**config.mk**
```make
export PLATFORM = ihp-sg13g2
export DESIGN_NAME = sync_memory
export DESIGN_NICKNAME = d
export VERILOG_FILES = /design/src/rtl/memory_defs.sv /design/src/rtl/mem_array.sv /design/src/rtl/sync_memory.sv
export SDC_FILE = /design/constraint.sdc
export NUM_CORES = 1
export LEC_CHECK = 0
export ABC_CLOCK_PERIOD_IN_PS = 1300
export BUFFER_PORTS_ARGS = -buffer_cell sg13g2_buf_4
export CAP_MARGIN = 20
export CORE_MARGIN = 24
export CORE_UTILIZATION = 62
export DETAILED_ROUTE_END_ITERATION = 7
export GPL_TIMING_DRIVEN = 1
export PLACE_DENSITY = 0.82
export SLEW_MARGIN = 20
export SYNTH_ARGS = -nofsm -noshare
export SYNTH_HDL_FRONTEND = slang
export SYNTH_SLANG_ARGS = --single-unit
```
**constraint.sdc**
```tcl
create_clock -name clk -period 1.3 [get_ports clk]
set_input_delay 0.13 -clock clk [delete_from_list [all_inputs] [get_ports clk]]
set_output_delay 0.13 -clock clk [all_outputs]
set_load 0.05 [all_outputs]
```
**src/rtl/memory_defs.sv**
```systemverilog
// Shared definitions for the sync_memory block: default geometry and the
// sweep FSM state encoding.
package memory_defs;

    localparam int DEF_DATA_WIDTH = 8;
    localparam int DEF_ADDR_WIDTH = 5;

    typedef enum logic {
        ST_IDLE  = 1'b0,
        ST_CLEAR = 1'b1
    } state_t;

endpackage

```
**src/rtl/mem_array.sv**
```systemverilog
// Single-write-port storage with a registered, enabled read port.
// Only the read register is reset; the array itself never is.
module mem_array #(
    parameter int DATA_WIDTH = 8,
    parameter int ADDR_WIDTH = 5
) (
    input  logic                  i_clk,
    input  logic                  i_rst_n,
    input  logic                  i_wr_en,
    input  logic [ADDR_WIDTH-1:0] i_wr_addr,
    input  logic [DATA_WIDTH-1:0] i_wr_data,
    input  logic                  i_rd_en,
    input  logic [ADDR_WIDTH-1:0] i_rd_addr,
    output logic [DATA_WIDTH-1:0] o_rd_data
);

    localparam int DEPTH = 2 ** ADDR_WIDTH;

    logic [DATA_WIDTH-1:0] r_mem [0:DEPTH-1];
    logic [DATA_WIDTH-1:0] r_rd_data;

    always_ff @(posedge i_clk) begin
        if (i_wr_en) begin
            r_mem[i_wr_addr] <= i_wr_data;
        end
    end

    // Non-blocking read of the same edge as a write returns the old word.
    always_ff @(posedge i_clk or negedge i_rst_n) begin
        if (!i_rst_n) begin
            r_rd_data <= '0;
        end else if (i_rd_en) begin
            r_rd_data <= r_mem[i_rd_addr];
        end
    end

    assign o_rd_data = r_rd_data;

endmodule

```
**src/rtl/sync_memory.sv**
```systemverilog
// Synchronous single-port memory with a zero-sweep clear FSM that owns the
// write port while busy. dbg_state exposes the FSM state (0=IDLE, 1=CLEAR).
module sync_memory
    import memory_defs::*;
#(
    parameter int DATA_WIDTH     = DEF_DATA_WIDTH,
    parameter int ADDR_WIDTH     = DEF_ADDR_WIDTH,
    parameter bit CLEAR_ON_RESET = 1'b1
) (
    input  logic                  clk,
    input  logic                  rst_n,
    input  logic                  read_en,
    input  logic                  write_en,
    input  logic [ADDR_WIDTH-1:0] address,
    input  logic [DATA_WIDTH-1:0] wr_data,
    input  logic                  clear,
    output logic [DATA_WIDTH-1:0] rd_data,
    output logic                  rd_valid,
    output logic                  busy,
    output logic                  dbg_state
);

    localparam state_t RESET_STATE = CLEAR_ON_RESET ? ST_CLEAR : ST_IDLE;

    state_t                r_state;
    logic [ADDR_WIDTH-1:0] r_cnt;
    logic                  r_rd_valid;

    logic                  w_idle;
    logic                  w_accept;
    logic                  w_wr_en;
    logic                  w_rd_en;
    logic [ADDR_WIDTH-1:0] w_wr_addr;
    logic [DATA_WIDTH-1:0] w_wr_data;

    // A clear request in IDLE takes priority over any read/write on that edge.
    assign w_idle   = (r_state == ST_IDLE);
    assign w_accept = w_idle && !clear;
    assign w_rd_en  = w_accept && read_en;
    assign w_wr_en  = !w_idle || (w_accept && write_en);
    assign w_wr_addr = w_idle ? address : r_cnt;
    assign w_wr_data = w_idle ? wr_data : '0;

    always_ff @(posedge clk or negedge rst_n) begin
        if (!rst_n) begin
            r_state    <= RESET_STATE;
            r_cnt      <= '0;
            r_rd_valid <= 1'b0;
        end else begin
            case (r_state)
                ST_IDLE: begin
                    r_rd_valid <= w_rd_en;
                    if (clear) begin
                        r_state <= ST_CLEAR;
                        r_cnt   <= '0;
                    end
                end
                ST_CLEAR: begin
                    r_rd_valid <= 1'b0;
                    r_cnt      <= r_cnt + 1'b1;
                    if (&r_cnt) begin
                        r_state <= ST_IDLE;
                    end
                end
                default: begin
                    r_state    <= ST_IDLE;
                    r_rd_valid <= 1'b0;
                end
            endcase
        end
    end

    mem_array #(
        .DATA_WIDTH (DATA_WIDTH),
        .ADDR_WIDTH (ADDR_WIDTH)
    ) u_mem_array (
        .i_clk     (clk),
        .i_rst_n   (rst_n),
        .i_wr_en   (w_wr_en),
        .i_wr_addr (w_wr_addr),
        .i_wr_data (w_wr_data),
        .i_rd_en   (w_rd_en),
        .i_rd_addr (address),
        .o_rd_data (rd_data)
    );

    assign rd_valid  = r_rd_valid;
    assign busy      = (r_state == ST_CLEAR);
    assign dbg_state = r_state;

endmodule

```
### Yosys cells after proc, flatten, opt, wreduce, memory -nomap -nowiden

Memories as Yosys holds them, arrays and structs flattened. A register that Yosys moved wholly into a read port is not among the register bits.
Cells that the tools add are included.

| storage, ports and cells | value |
|---|---|
| output and inout port bits | 11 |
| memories | 1 |
| flip-flop bits (word level) | 7 |
| word-level logic and storage cells | 24 |
| memory bits (writable) | 256 |
| bits of input ports | 18 |

| operators by class | value |
|---|---|
| add/subtract/negate cells | 1 |
| muxes and demuxes | 10 |
| equal/unequal tests | 1 |
| bitwise gates (word level) | 1 |
| reductions and logical operators | 7 |

Memories:

| memory | depth | width | rd ports | clocked after memory_dff | write ports | line | source |
|---|---|---|---|---|---|---|---|
| u_mem_array.r_mem | 32 | 8 | 1 | 1 | 1 | mem_array.sv:19 | `logic [DATA_WIDTH-1:0] r_mem [0:DEPTH-1];` |

Operators with widths:

| kind | number |
|---|---|
| $mux 5 | 2 |
| $pmux 5 s2 | 1 |
| $mux 8 | 1 |
| $add 5x1->5 const B | 1 |
| $reduce_and 5->1 | 1 |
| $mux 1 | 4 |
| $pmux 1 s2 | 2 |
| $logic_and 1x1->1 | 3 |
| $logic_not 1->1 | 2 |
| $ne 2x2->1 const B | 1 |
| $logic_or 1x1->1 | 1 |
| $not 1->1 | 1 |

### Depth between registers and ports, before layout

| depth | value |
|---|---|
| depth in word-level cells | 6 |
| gate-level depth with buffers | 9 |
| gate-level depth less buffers | 5 |

### Modules after synthesis

A second synthesis with hierarchy kept.

| unflattened totals | value |
|---|---|
| cells, all modules | 916 |
| area, all modules | 23959.1 µm² |

By module, submodules not included:

| module | area each (µm²) | times used | cells an instance | sequential area each (µm²) |
|---|---|---|---|---|
| mem_array | 23137.2 | 1 | 864 | 12933.0 |
| sync_memory | 821.9 | 1 | 52 | 342.9 |

### Least setup slack after synthesis

No wires, ideal clock.

| path | value |
|---|---|
| kind | input-to-reg |
| start point | in address[1] |
| end point | reg u_mem_array.r_rd_data[3] (netlist: u_mem_array.o_rd_data[3]) (read register of u_mem_array.r_mem) |
| required time | 1173 ps |
| slack | 188 ps |
| library setup time | 127 ps |
| data arrival time | 985 ps |
| buffers on the path | 3 |
| stages | 6 |
| cell sequence | buf_2 > buf_8 > buf_4 > mux4_1 > mux4_1 > o21ai_1 |

RTL lines:

| what | line | source |
|---|---|---|
| from (decl) | sync_memory.sv:14 | `input logic [ADDR_WIDTH-1:0] address,` |
| to (decl) | mem_array.sv:20 | `logic [DATA_WIDTH-1:0] r_rd_data;` |

### Worst setup path in the final report

| path | value |
|---|---|
| start point | reg r_state (netlist: busy) |
| end point | mem u_mem_array.r_mem[15][5] |

| between the ends | value |
|---|---|
| longest elaborated chain between the ends | 6 |
| elaborated cells between the ends (all ways) | 8 |
| those cells by class | mux: 4; bitwise: 1; reduce/logical: 3 |

RTL lines:

| what | line | source |
|---|---|---|
| from (decl) | sync_memory.sv:25 | `state_t r_state;` |
| from (signal assigned) | sync_memory.sv:46 | `r_state <= RESET_STATE;` |
| from (signal assigned) | sync_memory.sv:54 | `r_state <= ST_CLEAR;` |
| from (signal assigned) | sync_memory.sv:62 | `r_state <= ST_IDLE;` |
| $not 1->1 | -- |  |
| $logic_and 1x1->1 | sync_memory.sv:38 | `assign w_accept = w_idle && !clear;` |
| $logic_and 1x1->1 | sync_memory.sv:40 | `assign w_wr_en = !w_idle \|\| (w_accept && write_en);` |
| $logic_or 1x1->1 | sync_memory.sv:40 |  |
| $mux 1 | mem_array.sv:23 | `if (i_wr_en) begin` |
| $mux 1 (not written as such) | mem_array.sv:24 | `r_mem[i_wr_addr] <= i_wr_data;` |
| to (decl) | mem_array.sv:19 |  |

Parallel ways exist; a longest one is shown, timed or not.

==> metrics.txt <==
worst rel slew slack 87.2%; CP Capture Type flip-flop; most common cell after layout, fill and taps aside mux2_1; Post-DRT Antenna Nets 0; worst skew pair latency 0.31 ns; status completed; Pleak 860 nW; gr ovfl total 0; clock transition at the registers of the reported paths 0.03 ns; CTS Root Cell buf_8; die height 249 um; share of layout cells above drive strength 1 16.3%; Peak VDD IR 17.9 mV; sequential fraction of the synthesis area 53.2%; clk buf depth 3; Cell Area, Placed 27500 sq um; worst hold slack 0.0477 ns; Setup CP Type flip-flop to flip-flop; Nets 1470; Metal4 usage 0.785%; Post-Syn Instances 1064; RePlAce Congestion 0.489; initial antenna violation count 0; DPL Wire Length 32300 um; pre-CTS setup slack -0.0650 ns; global route hottest layer Metal2; largest net degree at the start of global routing 9; Die Footprint 61800 sq um; fillers 1518; Main synth FF type dfrbpq_1; first-pass GRT wire length 67200 um; total clock sinks 271; Site Rows 52; count of input and output buffers 28; achievable frequency 803 MHz; post-route cell area 29600 sq um; vias per cell 6.04; average wire per standard cell 30.5 um; CP required 1.49 ns; IO Pins 29; Mean Syn Cell Area 23.5 sq um; DRC viols 0; Critical Path Fanout Max 7; Arr. time, crit path 1.43 ns; cts hold-fix bufs 0; WL final 44500 um; Synth Warn # 1; H-tree levels 3; PwrDens 852 nW/um^2; Metal3 global-route usage 14.6%; Post-Syn Area 25000 sq um; Core Region 39400 sq um; Placed Cells incl. Taps 1400; final worst slack 0.0542 ns; Tcrit/Tclk final 95.8%; Final min period 1.25 ns; Seq cells post-synth 271; Initial Utilization 63.3%; Slew @ Worst Pin 0.321 ns; Cell variety after synth 30; Final Non-Filler Cells 1457; Area Overhead vs Synth 18.7%; DR pass1 iterations 5; CTS tree done; skew final 0.0132 ns; die width 249 um; R2R depth 8; setup TNS 0 ns; Tap Count 0; n_diodes 0; # setup viols final 0; critical path launch point type flip-flop; R2R Setup Slk 0.05 ns; final hold violation count 0; GR Layer Usage Metal2 23.6%; overall routing resource usage 9.49%; number of global-route vias before repair 9181; Slew Viols, Final 0; total power 25.2 mW; pins over their fanout limit 0; HP Class primary input to asynchronous set/reset pin; DR vias 8797; most frequent cells in the layout 276 x mux2_1, 271 x dfrbpq_1, 256 x tiehi; final cell utilization of the core 75.1%; MaxCap Viol Count 0; CTS Buf Count 43; iteration-0 DRC count of the detailed router 450
[worst paths after layout]
kind | start | to
min in group clk | read_en | u_mem_array.o_rd_data[0]$_DFFE_PN0P_
hold / removal | rst_n | r_cnt[4]$_DFFE_PN0P_
setup reg to reg | busy$_DFF_PN1_ | u_mem_array.r_mem[15][5]$_DFFE_PP_
setup / recovery | busy$_DFF_PN1_ | u_mem_array.r_mem[15][5]$_DFFE_PP_
max in group asynchronous | rst_n | rd_valid$_DFF_PN0_
hold reg to reg | u_mem_array.o_rd_data[4]$_DFFE_PN0P_ | u_mem_array.o_rd_data[4]$_DFFE_PN0P_
[worst max-delay path: stages, from the launching register on]
cell      delay [ns]
dfrbpq_1        0.20
buf_2           0.11
buf_4           0.11
nand3b_1        0.08
o21ai_1         0.07
and2_2          0.18
nand2_2         0.08
buf_1           0.14
mux2_1          0.16
[Yosys cell counts (4+ instances only)]
master	count	area, sq um
mux4_1	36	1370
o21ai_1	123	1120
nand3_1	7	63.5
nand2_2	32	348
nor3_1	9	81.6
nand3b_1	5	63.5
buf_4	7	102
and2_1	14	127
buf_2	48	435
buf_1	9	65.3
nor4_1	5	54.4
and2_2	4	43.5
nand2b_1	104	943
nor2_1	15	109
dfrbpq_1	271	13300
buf_8	59	1390
nand2_1	14	102
mux2_1	276	5010
nor2b_1	5	45.4
[state kept, by name (all words and copies together), names as in the netlist]
signal                 count
r_cnt                      5
busy                       1
u_mem_array.r_mem        256
rd_valid                   1
u_mem_array.o_rd_data      8
[power by group]
part	internal [mW]	switching [mW]
Combinational	2.24	1.91
Sequential	13.1	0.512
Clock	4.96	2.52
[layout make-up]
type                    instances  area [sq um]  share of cell area [%]
clock buffers                  49          2030                    6.84
clock inverters                 1          5.44                  0.0184
inverters                       4          23.6                  0.0796
multi-input cells             665          9670                    32.6
flip-flops and latches        271         13300                    44.8
tie cells                     256          1860                    6.27
repair buffers                211          2780                    9.38
[metal layers]
layer   wire length [um]  part of all wire [%]
Metal4              2060                   4.6
Metal5                 0                     0
Metal3             18900                    43
Metal2             23500                    53
[cells by family (layout without fill, tap and decap cells)]
family,after synthesis,count (layout),share of synthesized area [%]
other cells,1,256,0.0291
compound gates,131,131,4.83
flops,271,271,53.2
buf+inv,127,265,8.08
mux,312,312,25.6
simple gates,222,222,8.30
[what timing repair did]
item                       in CTS  in global routing
hold endpoints to repair        0                  0
resized for setup               6                 12
pin swaps                       2                  6
setup endpoints to repair      92                245
setup buffers                   3                  4
(Power assumes the default switching activity.)
